===== src/rtl/uram_capture128k.sv =====
// AXI-Stream to URAM capture stage: after arm/trigger, writes a programmable
// number of stream beats into the URAM through a BRAM_CTRL-style write port.
module uram_capture128k #(
    parameter int DWIDTH         = 128,
    parameter int MEM_SIZE_BYTES = 131072,
    localparam int DEPTH         = MEM_SIZE_BYTES / (DWIDTH / 8),
    localparam int URAM_AWIDTH   = $clog2(DEPTH)
) (
    input  logic                   axis_clk,
    input  logic                   axis_areset,
    input  logic [DWIDTH-1:0]      s_axis_tdata,
    input  logic                   s_axis_tvalid,
    output logic                   s_axis_tready,
    input  logic                   arm,
    input  logic                   trigger,
    input  logic                   abort,
    input  logic [URAM_AWIDTH:0]   num_words,
    output logic                   busy,
    output logic                   done,
    output logic [URAM_AWIDTH:0]   words_written,
    output logic [DWIDTH-1:0]      portA_cpu_wdata,
    output logic [DWIDTH/8-1:0]    portA_we,
    output logic                   portA_en,
    input  logic [DWIDTH-1:0]      portA_cpu_rdata,
    output logic [31:0]            portAcpu_addr,
    output logic                   portA_clk,
    output logic                   portA_rst
);

    localparam int BYTES      = DWIDTH / 8;
    localparam int BYTE_SHIFT = $clog2(BYTES);
    localparam logic [URAM_AWIDTH:0] DEPTH_W = (URAM_AWIDTH + 1)'(DEPTH);

    typedef enum logic [1:0] {
        ST_IDLE,
        ST_ARMED,
        ST_CAPTURE,
        ST_DONE
    } state_t;

    state_t                 state_reg;
    logic [URAM_AWIDTH:0]   len_reg;
    logic [URAM_AWIDTH:0]   words_reg;
    logic [URAM_AWIDTH:0]   words_next;
    logic [URAM_AWIDTH:0]   len_next;
    logic                   en_reg;
    logic [31:0]            addr_reg;
    logic [BYTES-1:0]       we_reg;
    logic [DWIDTH-1:0]      wdata_reg;
    logic                   capture_hs;
    logic                   unused_rdata;

    // Read data is never consumed; this is a write-only master.
    assign unused_rdata = ^portA_cpu_rdata;

    // tready comes straight from the state register: no input-to-output path.
    assign s_axis_tready = (state_reg == ST_ARMED) || (state_reg == ST_CAPTURE);
    assign busy          = s_axis_tready;
    assign done          = (state_reg == ST_DONE);
    assign words_written = words_reg;

    assign capture_hs = s_axis_tvalid && (state_reg == ST_CAPTURE);
    assign words_next = words_reg + 1'b1;

    // Zero or oversized requests fill the whole buffer.
    always_comb begin
        len_next = num_words;
        if ((num_words == '0) || (num_words > DEPTH_W)) begin
            len_next = DEPTH_W;
        end
    end

    always_ff @(posedge axis_clk or posedge axis_areset) begin
        if (axis_areset) begin
            state_reg <= ST_IDLE;
            len_reg   <= DEPTH_W;
            words_reg <= '0;
            en_reg    <= 1'b0;
            addr_reg  <= '0;
        end else begin
            en_reg <= capture_hs;
            if (capture_hs) begin
                addr_reg  <= 32'(words_reg) << BYTE_SHIFT;
                words_reg <= words_next;
            end

            case (state_reg)
                ST_IDLE: begin
                    if (!abort && arm) begin
                        state_reg <= ST_ARMED;
                        len_reg   <= len_next;
                        words_reg <= '0;
                    end
                end
                ST_ARMED: begin
                    if (abort) begin
                        state_reg <= ST_IDLE;
                    end else if (trigger) begin
                        state_reg <= ST_CAPTURE;
                    end
                end
                ST_CAPTURE: begin
                    // An aborted cycle still writes its beat (handled above).
                    if (abort) begin
                        state_reg <= ST_IDLE;
                    end else if (capture_hs && (words_next == len_reg)) begin
                        state_reg <= ST_DONE;
                    end
                end
                ST_DONE: begin
                    if (abort) begin
                        state_reg <= ST_IDLE;
                    end else if (arm) begin
                        state_reg <= ST_ARMED;
                        len_reg   <= len_next;
                        words_reg <= '0;
                    end
                end
                default: state_reg <= ST_IDLE;
            endcase
        end
    end

    // Per-byte-lane write data and enables, registered one cycle after the handshake.
    for (genvar gi = 0; gi < BYTES; gi++) begin : g_lane
        always_ff @(posedge axis_clk or posedge axis_areset) begin
            if (axis_areset) begin
                we_reg[gi]             <= 1'b0;
                wdata_reg[gi*8 +: 8]   <= '0;
            end else begin
                we_reg[gi] <= capture_hs;
                if (capture_hs) begin
                    wdata_reg[gi*8 +: 8] <= s_axis_tdata[gi*8 +: 8];
                end
            end
        end
    end

    assign portA_en        = en_reg;
    assign portA_we        = we_reg;
    assign portA_cpu_wdata = wdata_reg;
    assign portAcpu_addr   = addr_reg;
    assign portA_clk       = axis_clk;
    assign portA_rst       = axis_areset;

endmodule


===== config.mk =====
export PLATFORM = asap7
export DESIGN_NAME = uram_capture128k
export DESIGN_NICKNAME = d
export VERILOG_FILES = /design/src/rtl/uram_capture128k.sv
export SDC_FILE = /design/constraint.sdc
export NUM_CORES = 1
export LEC_CHECK = 0
export ABC_AREA = 1
export ABC_CLOCK_PERIOD_IN_PS = 795
export BUFFER_PORTS_ARGS = -buffer_cell BUFx4_ASAP7_75t_R
export CAP_MARGIN = 5
export CORE_AREA = 2.5 2.5 18.7 18.9
export CORNER = TC
export CTS_CLUSTER_SIZE = 24
export DETAILED_ROUTE_END_ITERATION = 8
export DIE_AREA = 0 0 21.2 21.4
export PLACE_DENSITY = 0.82
export RECOVER_POWER = 50
export SETUP_SLACK_MARGIN = 10.0
export SLEW_MARGIN = 20
export SYNTH_ARGS = -nofsm -noshare
export SYNTH_HDL_FRONTEND = slang
export SYNTH_SLANG_ARGS = --single-unit

===== constraint.sdc =====
# times in ps, capacitances in fF
create_clock -name axis_clk -period 795 [get_ports axis_clk]
set_input_delay 79.5 -clock axis_clk [delete_from_list [all_inputs] [get_ports axis_clk]]
set_output_delay 79.5 -clock axis_clk [all_outputs]
set_load 2 [all_outputs]

===== asap7_excerpts/config.mk =====
# Excerpt of asap7/config.mk
# The design's config.mk overrides what is set with ?=.
export DONT_USE_CELLS          = *x1p*_ASAP7* *xp*_ASAP7*
export DONT_USE_CELLS          += SDF* ICG*
export IO_PLACER_H             ?= M4
export IO_PLACER_V             ?= M5
export MIN_ROUTING_LAYER       ?= M2
export MIN_CLK_ROUTING_LAYER   ?= M4
export MAX_ROUTING_LAYER       ?= M7

===== asap7_excerpts/tech.lef =====
# Excerpt of asap7/lef/asap7_tech_1x_201209.lef
LAYER M1
  TYPE ROUTING ;
  DIRECTION VERTICAL ;
  PITCH 0.036 ;
  WIDTH 0.018 ;
END M1
LAYER M2
  TYPE ROUTING ;
  DIRECTION HORIZONTAL ;
  WIDTH 0.018 ;
  PITCH 0.045 0.036 ;
END M2
LAYER M3
  TYPE ROUTING ;
  DIRECTION VERTICAL ;
  PITCH 0.036 ;
  WIDTH 0.018 ;
END M3
LAYER M4
  TYPE ROUTING ;
  DIRECTION HORIZONTAL ;
  PITCH 0.048 ;
  WIDTH 0.024 ;
END M4
LAYER M5
  TYPE ROUTING ;
  DIRECTION VERTICAL ;
  PITCH 0.048 ;
  WIDTH 0.024 ;
END M5
LAYER M6
  TYPE ROUTING ;
  DIRECTION HORIZONTAL ;
  PITCH 0.064 ;
  WIDTH 0.032 ;
END M6
LAYER M7
  TYPE ROUTING ;
  DIRECTION VERTICAL ;
  PITCH 0.064 ;
  WIDTH 0.032 ;
  TYPE ROUTING ;
  DIRECTION VERTICAL ;
END M7
# Excerpt of asap7/lef/asap7sc7p5t_28_R_1x_220121a.lef
SITE asap7sc7p5t
  CLASS CORE ;
  SIZE 0.054 BY 0.270 ;
END asap7sc7p5t

===== asap7_excerpts/setRC.tcl =====
# Excerpt of asap7/setRC.tcl
# Resistance in kohm and capacitance in fF, per um of wire. Final timing uses extracted values instead.
set_layer_rc -layer M2 -resistance 4.62311E-02 -capacitance 1.84542E-01
set_layer_rc -layer M3 -resistance 3.63251E-02 -capacitance 1.53955E-01
set_layer_rc -layer M4 -resistance 2.03083E-02 -capacitance 1.89434E-01
set_layer_rc -layer M5 -resistance 1.93005E-02 -capacitance 1.71593E-01
set_layer_rc -layer M6 -resistance 1.18619E-02 -capacitance 1.76146E-01
set_layer_rc -layer M7 -resistance 1.25311E-02 -capacitance 1.47030E-01
set_wire_rc -signal -resistance 3.23151E-02 -capacitance 1.73323E-01
set_wire_rc -clock -resistance 5.13971E-02 -capacitance 1.44549E-01

===== asap7_excerpts/cells.lib =====
/* Parts of the Liberty data used for synthesis and timing (excerpt, values as in the source).
   Cells: for some kinds of gate, the type with the most total area after synthesis of the first
   run. The tables are samples, cut to their first index points. All files have the units and
   conditions of the first. Everything else is left out. */
/* asap7/lib/NLDM/asap7sc7p5t_AO_RVT_TT_nldm_211120.lib.gz */
library (asap7sc7p5t_AO_RVT_TT_nldm_211120) {
  delay_model : table_lookup;
  capacitive_load_unit (1,ff);
  leakage_power_unit : "1pW";
  time_unit : "1ps";
  voltage_unit : "1V";
  nom_temperature : 25;
  nom_voltage : 0.7;
  operating_conditions (PVT_0P7V_25C) {
    process : 1;
    temperature : 25;
    voltage : 0.7;
  }
  cell (AO21x1_ASAP7_75t_R) {
    area : 0.08748;
    leakage_power () {
      value : 121.333;
    }
    pin (Y) {
      direction : output;
      function : "(A1 * A2) + (B)";
    }
    pin (A1) {
      direction : input;
      capacitance : 0.556025;
      rise_capacitance : 0.556025;
      fall_capacitance : 0.547479;
    }
    pin (A2) {
      direction : input;
      capacitance : 0.57002;
      rise_capacitance : 0.57002;
      fall_capacitance : 0.56961;
    }
    pin (B) {
      direction : input;
      capacitance : 0.570737;
      rise_capacitance : 0.56451;
      fall_capacitance : 0.570737;
    }
  }
}
/* asap7/lib/NLDM/asap7sc7p5t_INVBUF_RVT_TT_nldm_220122.lib.gz */
library (asap7sc7p5t_INVBUF_RVT_TT_nldm_211120) {
  cell (BUFx2_ASAP7_75t_R) {
    area : 0.0729;
    leakage_power () {
      value : 136.426;
    }
    pin (Y) {
      direction : output;
      function : "A";
    }
    pin (A) {
      direction : input;
      capacitance : 0.534279;
      rise_capacitance : 0.534279;
      fall_capacitance : 0.53423;
    }
  }
  cell (INVx1_ASAP7_75t_R) {
    area : 0.04374;
    leakage_power () {
      value : 51.1588;
    }
    pin (Y) {
      direction : output;
      function : "!A";
    }
    pin (A) {
      direction : input;
      capacitance : 0.619928;
      rise_capacitance : 0.619928;
      fall_capacitance : 0.619647;
    }
  }
}
/* asap7/lib/NLDM/asap7sc7p5t_SEQ_RVT_TT_nldm_220123.lib */
library (asap7sc7p5t_SEQ_RVT_TT_nldm_220123) {
  power_lut_template (passive_power_template_7x1) {
    variable_1 : input_transition_time;
  }
  cell (DFFASRHQNx1_ASAP7_75t_R) {
    area : 0.37908;
    leakage_power () {
      value : 288.555;
    }
    pin (QN) {
      direction : output;
      function : "IQN";
    }
    pin (CLK) {
      direction : input;
      capacitance : 0.462899;
      rise_capacitance : 0.462899;
      fall_capacitance : 0.461096;
      internal_power () {
        when : "(!D * !RESETN * !SETN * !QN)";
        rise_power (passive_power_template_7x1) {
          index_1 ("5, 10, 20");
          values ( \
            "0.267014, 0.264108, 0.259228" \
          );
        }
      }
    }
    pin (D) {
      direction : input;
      capacitance : 0.561679;
      rise_capacitance : 0.561679;
      fall_capacitance : 0.558755;
    }
    pin (RESETN) {
      direction : input;
      capacitance : 0.73979;
      rise_capacitance : 0.73979;
      fall_capacitance : 0.737324;
    }
    pin (SETN) {
      direction : input;
      capacitance : 1.07945;
      rise_capacitance : 1.07724;
      fall_capacitance : 1.07945;
    }
    ff (IQN,IQNN) {
      clear : "!SETN";
      clocked_on : "CLK";
      next_state : "!D";
      preset : "!RESETN";
    }
  }
}
/* asap7/lib/NLDM/asap7sc7p5t_SIMPLE_RVT_TT_nldm_211120.lib.gz */
library (asap7sc7p5t_SIMPLE_RVT_TT_nldm_211120) {
  cell (NOR2x1_ASAP7_75t_R) {
    area : 0.08748;
    leakage_power () {
      value : 82.0628;
    }
    pin (Y) {
      direction : output;
      function : "(!A * !B)";
    }
    pin (A) {
      direction : input;
      capacitance : 1.00136;
      rise_capacitance : 0.963743;
      fall_capacitance : 1.00136;
    }
    pin (B) {
      direction : input;
      capacitance : 1.01718;
      rise_capacitance : 1.01718;
      fall_capacitance : 1.01471;
    }
  }
}

Cells and area after synthesis of the first run, for the excerpt's cell types
- instances and area (cell ; count ; area of all instances (µm²)):
    DFFASRHQNx1 ; 173 ; 65.581
    NOR2x1 ; 171 ; 14.959
    AO21x1 ; 166 ; 14.522
    INVx1 ; 187 ; 8.179
    BUFx2 ; 78 ; 5.686
    types not in the excerpt (21) ; 151 ; 17.511
    total ; 926 ; 126.438

==> results of run 1 <==
-- cells by family (layout without fill, tap and decap cells) --
kind of cell,Yosys count,in the layout
buffers and inverters,269,555
AND/OR/NAND/NOR,247,247
AO/OA/AOI/OAI,218,218
flip-flops,173,173
XOR/XNOR,17,17
other,2,191
-- power breakdown --
| part | switching (mW) | internal [mW] |
|---|---|---|
| Sequential | 0.0992 | 0.430 |
| Combinational | 0.341 | 0.406 |
| Clock | 0.117 | 0.113 |
| Total | 0.557 | 0.949 |
-- layout by cell type (no fill, tap or decap) --
cell	count
BUFx4	326
INVx1	187
DFFASRHQNx1	173
TIEHIx1	173
NOR2x1	171
AO21x1	166
NAND2x1	24
OAI21x1	19
AOI21x1	18
TIELOx1	18
AND3x1	17
BUFx10	17
XOR2x2	16
OA21x2	13
NAND3x1	9
AND2x2	8
NOR2x2	6
INVx5	5
BUFx24	4
INVx2	3
NAND2x2	3
NOR3x1	3
INVx8	3
OR4x1	2
NAND3x2	2
OA211x2	2
CKINVDCx6p67	2
BUFx6f	2
OR3x1	1
OR5x1	1
XOR2x1	1
BUFx8	1
CKINVDCx10	1
CKINVDCx5p33	1
CKINVDCx8	1
BUFx3	1
BUFx2	1
-- metal layers --
metal / vias up / GRT usage, % / part of all wire (%)
M1: 3507 / - / -
M2: 4719 / 16.61 / 31
M3: 678 / 14.79 / 41
M4: 250 / 6.303 / 17
M5: 0 / 5.367 / 11
M6: 0 / 0 / 0
M7: - / 0 / 0
-- layout make-up --
cell class	instances	area [µm²]	share of cell area, %
Tie cell	191	8.354	4.797
Timing Repair Buffer	332	35.27	20.25
Multi-Input combinational cell	482	46.61	26.76
Inverter	190	8.354	4.797
Tap cell	120	3.499	2.009
Clock inverter	13	2.639	1.515
Clock buffer	20	3.849	2.210
Sequential cell	173	65.58	37.66
-- critical path, cell delays in order --
cell	delay (ps)
BUFx4	42
BUFx10	39
BUFx4	31
-- stage by stage --
stage	instance area (µm²)	util, %	power [mW]	worst slack [ps]	instances
2_1_floorplan	134.7	-	1.007	58.04	1115
3_3_place_gp	166.1	63.52	1.276	294.5	1485
3_5_place_dp	166.1	63.52	1.287	294.5	1485
4_1_cts	172.5	65.96	1.513	198.4	1517
5_1_grt	174.2	66.58	1.566	155.2	1521
6_report	174.2	66.58	1.506	198.7	1521
-- worst min-delay path by stage --
stage                                  from                              end  slack [ps]  cells after the start
6_report                   s_axis_tdata[36]  portA_cpu_wdata[36]$_DFFE_PP0P_          17                      2
3_5_place_dp        len_reg[13]$_DFFE_PP1P_          len_reg[13]$_DFFE_PP1P_          73                      1
2_1_floorplan       len_reg[13]$_DFFE_PP1P_          len_reg[13]$_DFFE_PP1P_          68                      1
4_1_cts                    s_axis_tdata[43]  portA_cpu_wdata[43]$_DFFE_PP0P_          17                      2
5_1_grt                    s_axis_tdata[66]  portA_cpu_wdata[66]$_DFFE_PP0P_          12                      2
3_3_place_gp   portAcpu_addr[4]$_DFFE_PP0P_     portAcpu_addr[4]$_DFFE_PP0P_          71                      2
==> run metrics, run 1 <==
Vias/cell=roughly 6; detailed-router iteration count before antenna repair=4; Pwr per Cell Area=just under 9000 mW/mm²; Peak VDD IR=between 4 and 5 mV; FF-to-FF Start=state_reg[1]$_DFFE_PP0P_; drt total wl=3317 µm; Adder-Cell Fraction of Synth Area=0%; GRT Total Usage=8.604%; RePlAce Congestion=0.5388; Slew Limit Headroom=-126.8%; xor and xnor area share after synthesis=2.168%; final hold vios=0; worst min-delay path class=in2reg; layout cell share with drive strength beyond 1=about 30%; Root Buffer=BUFx4; final setup fails=0; violated checks=capacitance limit, slew limit; number of CTS-inserted buffers=17; Compound-Gate Fraction of Synth Area=16.13%; Setup Fix Bufs, Post-CTS=0; FF-to-FF path depth=7; M4 routed WL=around 560 µm; IO Count=about 470; Post-synth top cells=INVx1, DFFASRHQNx1, NOR2x1; Layout Skew=approximately 8.6 ps; CP Class=clk2out; RSZ-0062 raised after global routing=no; DRT M2 WL=a little over 1000 µm; fillers=roughly 1400; share of synthesized flip-flops with an asynchronous set or reset=100.0%; PortBufs=between 300 and 400; max frequency=between 1.5 and 2 GHz; GRT Residual Overflow=0; post-synth cell types=26; Yosys reg bits=about 170; Final nets=1664; hold slack=17.09 ps; M3 Wirelength=1365 µm; largest net degree at the start of global routing=128; Largest register FFs=roughly 130; Synth Cell Area=about 130 µm²; worst path required time=roughly 720 ps; first-pass GRT wire length=between 4000 and 5000 µm; cts hold-fix bufs=0; PostCTS Resize Cnt=0; count leader, synth=INVx1; Core ar.=between 200 and 300 µm²; r2r endpoint=portA_cpu_wdata[75]$_DFFE_PP0P_; critical path arrival=approximately 520 ps; leakage power=~130 nW; vias in the first global route=~8400; r2r setup slk=between 300 and 400 ps; Final Cycle Share=about 75%; Area contributors post-synth=DFFASRHQNx1, NOR2x1, AO21x1, INVx1, BUFx2; maxcap violations=1; main combinational cell family by area after synthesis=simple AND/OR/NAND/NOR gates; Wirelength per Cell=about 2.2 µm; Vias=around 9200; status=complete, but fails checks; CTS tree=done; Syn Area/Cell=about 0.14 µm²; Setup crit end kind=output pin; leading area contributor after synthesis=DFFASRHQNx1; antenna-violating nets left=0; DIE AREA=453.7 µm²; Worst-Margin Slew=725.8 ps; diode count=0; DIE HEIGHT=around 21 µm; crit path to=portA_clk; warnings from Yosys=1; H-tree lvl count=4; Clock Latency Late Sink=88 ps; Rows=60; Synth Flop Type=DFFASRHQNx1; DPL Wire Length=approximately 2700 µm; area grow syn2layout=37.74%; drt drc=0; crit start category=clock port; Initial Utilization=around half; Die Span X=21.20 µm; Synth top area share=about half; Mapped Cells=between 900 and 1000; critical path startpoint=axis_clk; 1st-iter DRT viols=between 200 and 300; max-slew violations=approximately 180; total negative slack=0 ps; sequential area share after synthesis=roughly half; Worst-path clk slew=between 20 and 25 ps; top fanout value on the critical path=17; simple-gate share of the synthesized area=between 10% and 20%; clk buf depth=2; Period minus WS final=around 600 ps
(Power assumes the default switching activity.)
==> inputs of run 2 (changes only) <==
--- a/config.mk
+++ b/config.mk
@@ -6,15 +6,15 @@
 export NUM_CORES = 1
 export LEC_CHECK = 0
 export ABC_AREA = 1
-export ABC_CLOCK_PERIOD_IN_PS = 795
+export ABC_CLOCK_PERIOD_IN_PS = 530
 export BUFFER_PORTS_ARGS = -buffer_cell BUFx4_ASAP7_75t_R
 export CAP_MARGIN = 5
-export CORE_AREA = 2.5 2.5 18.7 18.9
+export CORE_AREA = 2.5 2.5 19.6 19.8
 export CORNER = TC
 export CTS_CLUSTER_SIZE = 24
 export DETAILED_ROUTE_END_ITERATION = 8
-export DIE_AREA = 0 0 21.2 21.4
-export PLACE_DENSITY = 0.82
+export DIE_AREA = 0 0 22.1 22.3
+export PLACE_DENSITY = 0.78
 export RECOVER_POWER = 50
 export SETUP_SLACK_MARGIN = 10.0
 export SLEW_MARGIN = 20
==> constraint.sdc (replaced) <==
# times in ps, capacitances in fF
create_clock -name axis_clk -period 530 [get_ports axis_clk]
set_input_delay 53 -clock axis_clk [delete_from_list [all_inputs] [get_ports axis_clk]]
set_output_delay 53 -clock axis_clk [all_outputs]
set_load 2 [all_outputs]
==> run 2 against run 1 <==
Effect of this change:
- the flow now finishes without violations
- count of clock-buffer cells in the layout is the same
- sequential power grew 50%
- setup slack lost 100 ps
- clock power grew 39%
- sequential share of layout area shrank 1.6 points
- non-clock buffer count grew 135
- final cell count grew 9.3%
- routed wire length grew 7.6%
- combinational power grew 53%
- sequential cell count is the same
- core utilization shrank 3.8 points
==> run metrics, run 2 (synthesis gave the netlist of run 1 again) <==
Initial Utilization=43.70% (-4.6 points); Placement Cell Area=166.9 µm² (+0.48%); worst path required time=477 ps (-239 ps); area grow syn2layout=43.74%; Power Internal=1.416 mW (+49%); leakage power=129.5 nW (+3.3%); largest net degree at the start of global routing=97 (-24%); pre-CTS setup slack=146.2 ps (-148.4 ps); max-slew violations=0 (-100%); GRT Residual Overflow=0 (unchanged); number of CTS-inserted buffers=17 (unchanged); Switching Share=37.13% (+0.16 points); Setup Fix Bufs, Post-CTS=0 (unchanged); most frequent cells in the layout=BUFx4, INVx1, DFFASRHQNx1, TIEHIx1, NOR2x1; Worst-Margin Slew=226.4 ps (-499.4 ps); final setup fails=0 (unchanged); H-tree lvl count=4 (unchanged); vias in the first global route=9372 (+11%); Clock Latency Late Sink=88 ps (about the same); FF-to-FF path depth=6 (-1); IO Count=472 (unchanged); DIE AREA=492.8 µm² (+8.6%); crit path to=portA_clk; Wirelength per Cell=2.147 µm (-1.6%); status=finished, final reports clean; CTS tree=done; drt total wl=3568 µm (+7.6%); drt drc=0 (unchanged); critical path arrival=382 ps (-135 ps); PostCTS Resize Cnt=0 (unchanged); GRT Total Usage=8.611% (about the same); Root Buffer=BUFx4; Vias=9823 (+7.3%); RePlAce Congestion=0.5625 (+4.4%); Layout Skew=7.676 ps (-0.8908 ps); Worst-path clk slew=20 ps (-2 ps); Slew Limit Headroom=29.25% (+160 points); total negative slack=0 ps (unchanged); top fanout value on the critical path=16 (-1); DIE HEIGHT=22.30 µm (+4.2%); antenna-violating nets left=0 (unchanged); FF-to-FF Start=state_reg[1]$_DFFE_PP0P_; diode count=0 (unchanged); Die Span X=22.10 µm (+4.2%); Flop pwr share=35.4% (+0.2 points); maxcap violations=0 (-1); Power Total=2.252 mW (+50%); r2r setup slk=120 ps (-221 ps); Rows=63 (+5.0%); clock network power share=14.2% (-1.0 points); Largest register FFs=128 (unchanged); final core utilization=62.81% (-3.8 points); crit start category=clock port; Core ar.=289.3 µm² (+11%); layout cell share with drive strength beyond 1=36.00% (+6.2 points); RSZ-0062 raised after global routing=no; critical path startpoint=axis_clk; combinational cell fraction of total power=50.4% (+0.8 points); final hold vios=0 (unchanged); Peak VDD IR=5.148 mV (+11%); sw power=0.8363 mW (+50%); worst min-delay path class=in2reg; Final Instance Area=181.7 µm² (+4.4%); r2r endpoint=portA_cpu_wdata[80]$_DFFE_PP0P_; Pwr per Cell Area=12390 mW/mm² (+43%); first-pass GRT wire length=5380 µm (+9.6%); CP Class=clk2out; commonest non-fill, non-tap cell in the layout=BUFx4; PortBufs=325 (unchanged); cts hold-fix bufs=128 (+128); DPL Wire Length=2761 µm (+2.3%); Final WS setup=95.00 ps (-103.7 ps); 1st-iter DRT viols=229 (-9.8%); clk buf depth=2 (unchanged); Final nets=1799 (+8.1%); Vias/cell=5.910 (-1.8%); Setup crit end kind=output pin; detailed-router iteration count before antenna repair=4 (unchanged)
[run 2: cell count changes in the layout (fill, tap and decap cells not counted), sizes merged]
cell	delta
BUF	+135
INV	+3
CKINVDC	-3
[run 2: how the worst min path moves through the flow]
| stage | from | cells after the start | end |
|---|---|---|---|
| after floorplan | s_axis_tdata[35] | 1 | portA_cpu_wdata[35]$_DFFE_PP0P_ |
| after global routing | num_words[9] | 3 | len_reg[9]$_DFFE_PP0P_ |
| after global placement | portAcpu_addr[4]$_DFFE_PP0P_ | 2 | portAcpu_addr[4]$_DFFE_PP0P_ |
| after detailed placement | portAcpu_addr[4]$_DFFE_PP0P_ | 2 | portAcpu_addr[4]$_DFFE_PP0P_ |
| final | num_words[0] | 3 | len_reg[0]$_DFFE_PP0P_ |
| after CTS | abort | 3 | state_reg[0]$_DFFE_PP0P_ |
[run 2: final cells by class]
class | count | area (µm²)
Clock buffer | 20 | 3.718
Clock inverter | 13 | 1.735
Inverter | 190 | 8.354
Timing Repair Buffer | 467 | 43.71
Multi-Input combinational cell | 482 | 46.61
Tap cell | 126 | 3.674
Sequential cell | 173 | 65.58
Tie cell | 191 | 8.354
Fill cell | 1395 | 107.6
[run 2: layer usage]
layer | vias up | share of wire, % | track usage (%) | routed length, µm
M6 | 0 | 0 | 0 | 0
M3 | 751 | 46 | 16.87 | 1652
M5 | 0 | 7.5 | 3.971 | 268
M7 | - | 0 | 0 | 0
M2 | 5079 | 32 | 16.72 | 1144
M4 | 217 | 14 | 4.817 | 501
M1 | 3776 | - | - | -
[run 2: stage by stage]
stage	hold slack, ps	cells
after detailed placement	70.41	1498
after floorplan	60.90	1115
after global placement	70.42	1498
after global routing	0.5624	1662
after CTS	0.9910	1658
final	4.928	1662
[run 2: power by group through the flow]
stage	clock (mW)	combinational, mW	sequential (mW)
after floorplan	0.00382	0.721	0.784
after detailed placement	0.00527	1.12	0.804
after global routing	0.337	1.20	0.810
after CTS	0.325	1.14	0.797
after global placement	0.00527	1.11	0.800
final	0.320	1.14	0.797
[run 2: critical path, cell delays in order]
cell,delay (ps)
BUFx4,42
BUFx10,39
BUFx4,29
==> inputs of run 3 (changes only) <==
--- a/config.mk
+++ b/config.mk
@@ -6,7 +6,7 @@
 export NUM_CORES = 1
 export LEC_CHECK = 0
 export ABC_AREA = 1
-export ABC_CLOCK_PERIOD_IN_PS = 530
+export ABC_CLOCK_PERIOD_IN_PS = 360
 export BUFFER_PORTS_ARGS = -buffer_cell BUFx4_ASAP7_75t_R
 export CAP_MARGIN = 5
 export CORE_AREA = 2.5 2.5 19.6 19.8
==> constraint.sdc (replaced) <==
# times in ps, capacitances in fF
create_clock -name axis_clk -period 360 [get_ports axis_clk]
set_input_delay 36 -clock axis_clk [delete_from_list [all_inputs] [get_ports axis_clk]]
set_output_delay 36 -clock axis_clk [all_outputs]
set_load 2 [all_outputs]
==> run 3 against run 2 <==
Effect of this change:
- register-to-register slack worse by 98 ps
- sequential share of layout area is 2.6 points lower
- sequential power is 47% higher
- first-iteration DRC count is 17% higher
- global-route usage grew 0.66 points
- via count increased by 9.7%
- non-clock buffer count increased by 160
- core utilization increased by 4.9 points
- total power increased by 53%
- sequential cell count is the same
- final cell count up 9.6%
- largest cell class unchanged
==> run metrics, run 3 (synthesis gave the netlist of run 1 again) <==
commonest non-fill, non-tap cell in the layout=BUFx4; total negative slack=0 ps (unchanged); IO Count=472 (unchanged); PortBufs=325 (unchanged); worst path required time=429 ps (-48 ps); Final nets=1959 (+8.9%); FF-to-FF path depth=11 (+5); antenna-violating nets left=0 (unchanged); DPL Wire Length=2808 µm (+1.7%); clk buf depth=2 (unchanged); layout cell share with drive strength beyond 1=42.16% (+6.2 points); Largest register FFs=128 (unchanged); first-pass GRT wire length=5768 µm (+7.2%); Rows=63 (unchanged); top fanout value on the critical path=6 (-10); Worst-Margin Slew=190.9 ps (-35.46 ps); final hold vios=0 (unchanged); M4 routed WL=553 µm (+10%); DIE AREA=492.8 µm² (unchanged); diode count=0 (unchanged); drt total wl=3836 µm (+7.5%); critical path arrival=407 ps (+25 ps); fillers=1306 (-6.4%); final setup fails=0 (unchanged); max frequency=roughly 3 GHz; most frequent cells in the layout=BUFx4, BUFx2, INVx1; area grow syn2layout=55.05%; clock network power share=15.4% (+1.2 points); RePlAce Congestion=0.5717 (+1.6%); Wirelength per Cell=2.105 µm (-1.9%); DIE HEIGHT=22.30 µm (unchanged); crit start category=flip-flop; Switching Share=37.19% (+0.054 points); combinational cell fraction of total power=50.6% (+0.2 points); Initial Utilization=43.70% (unchanged); detailed-router iteration count before antenna repair=4 (unchanged); leakage power=145.4 nW (+12%); largest net degree at the start of global routing=94 (-3.1%); Power Internal=2.158 mW (+52%); Slew Limit Headroom=40.34% (+11 points); drt drc=0 (unchanged); Vias=10770 (+9.7%); Setup crit end kind=flip-flop; M3 Wirelength=1825 µm (+10%); register area=65.58 µm² (unchanged); sw power=1.278 mW (+53%); GRT Total Usage=9.275% (+0.66 points); Worst-path clk slew=23 ps (+3 ps); worst min-delay path class=in2reg; GRT Residual Overflow=0 (unchanged); CP Class=reg2reg; Pwr per Cell Area=17530 mW/mm² (+41%); RSZ-0062 raised after global routing=no; maxcap violations=0 (unchanged); Period minus WS final=between 300 and 400 ps; H-tree lvl count=4 (unchanged); Root Buffer=BUFx4; Core ar.=289.3 µm² (unchanged); area of the multi-input gates=46.67 µm² (+0.13%); DRT M2 WL=1170 µm (+2.3%); Vias/cell=5.913 (about the same); status=finished, final reports clean; Clock Latency Late Sink=88 ps (about the same); 1st-iter DRT viols=269 (+17%); worst hold path depth=4 (+1); Die Span X=22.10 µm (unchanged); Final Cycle Share=93.91%; max-slew violations=0 (unchanged); hold slack=4.938 ps (+0.01009 ps); number of CTS-inserted buffers=17 (unchanged); Layout Skew=8.936 ps (+1.260 ps); CTS tree=done; Placed Instances=1508 (+0.67%); vias in the first global route=10280 (+9.6%); post-route insts no fill=1822 (+9.6%); Peak VDD IR=7.398 mV (+44%); Flop pwr share=34.0% (-1.4 points)
## run 3: cell types whose count changed in the layout (fill, tap and decap cells not counted), moves of 3 or more
cell    delta
BUFx10     +3
INVx3      -4
INVx6      -5
BUFx3     +13
BUFx2    +142
INVx5      +3
## run 3: metrics by stage
| step | worst slack (ps) | total power [mW] | instance area [µm²] | utilization (%) |
|---|---|---|---|---|
| 2_1_floorplan | 8.863 | 2.221 | 134.7 | - |
| 3_3_place_gp | 9.457 | 2.844 | 168.3 | 58.18 |
| 3_5_place_dp | 5.349 | 2.865 | 168.3 | 58.18 |
| 4_1_cts | 14.99 | 3.438 | 195.4 | 67.54 |
| 5_1_grt | 9.578 | 3.568 | 196.0 | 67.76 |
| 6_report | 21.91 | 3.436 | 196.0 | 67.76 |
## run 3: layer usage
layer	vias up	part of all wire [%]	global-route usage, %
M6	0	0	0
M4	233	14	4.746
M3	835	48	18.58
M2	5607	31	18.02
M7	-	0	0
M5	0	7.5	4.148
M1	4098	-	-
## run 3: final timing paths
kind	startpoint	to	slack (ps)
max	words_written[1]$_DFF_PP0_	state_reg[1]$_DFFE_PP0P_	22
min in group asynchronous	axis_areset	portA_we[15]$_DFF_PP0_	10
max reg2reg	words_written[1]$_DFF_PP0_	state_reg[1]$_DFFE_PP0P_	22
max in group asynchronous	axis_areset	portA_cpu_wdata[57]$_DFFE_PP0P_	161
min	num_words[11]	len_reg[11]$_DFFE_PP0P_	5
min reg2reg	portAcpu_addr[4]$_DFFE_PP0P_	portAcpu_addr[4]$_DFFE_PP0P_	70
## run 3: critical path: stages (launching register included)
cell	delay, ps
DFFASRHQNx1	73
NOR2x2	28
NAND3x2	34
BUFx6f	27
XOR2x2	32
XOR2x2	35
NOR2x1	14
NAND3x1	15
NOR2x1	17
AOI21x1	15
OAI21x1	14
NAND2x2	13
## run 3: power by group through the flow
stage	clock network (mW)	registers [mW]	logic, mW
after floorplan	0.00563	1.15	1.06
after global placement	0.00775	1.17	1.66
after detailed placement	0.00775	1.18	1.68
after CTS	0.536	1.16	1.74
after global routing	0.553	1.19	1.83
final	0.530	1.17	1.74
## run 3: cell type report
| class | count | share of cell area, % |
|---|---|---|
| multi-input combinational | 482 | 23.81 |
| tap | 126 | 1.874 |
| sequential | 173 | 33.45 |
| tie | 191 | 4.261 |
| clock buffer | 21 | 2.149 |
| clock inverter | 12 | 1.480 |
| inverter | 190 | 4.291 |
| timing repair buffer | 627 | 28.69 |
## run 3: timing repair
item	CTS	global route
hold buffers	274	0
setup buffers	1	7
hold endpoints to repair	208	0
setup endpoints to repair	1	1
gates resized for setup	0	4
pin swaps	1	4
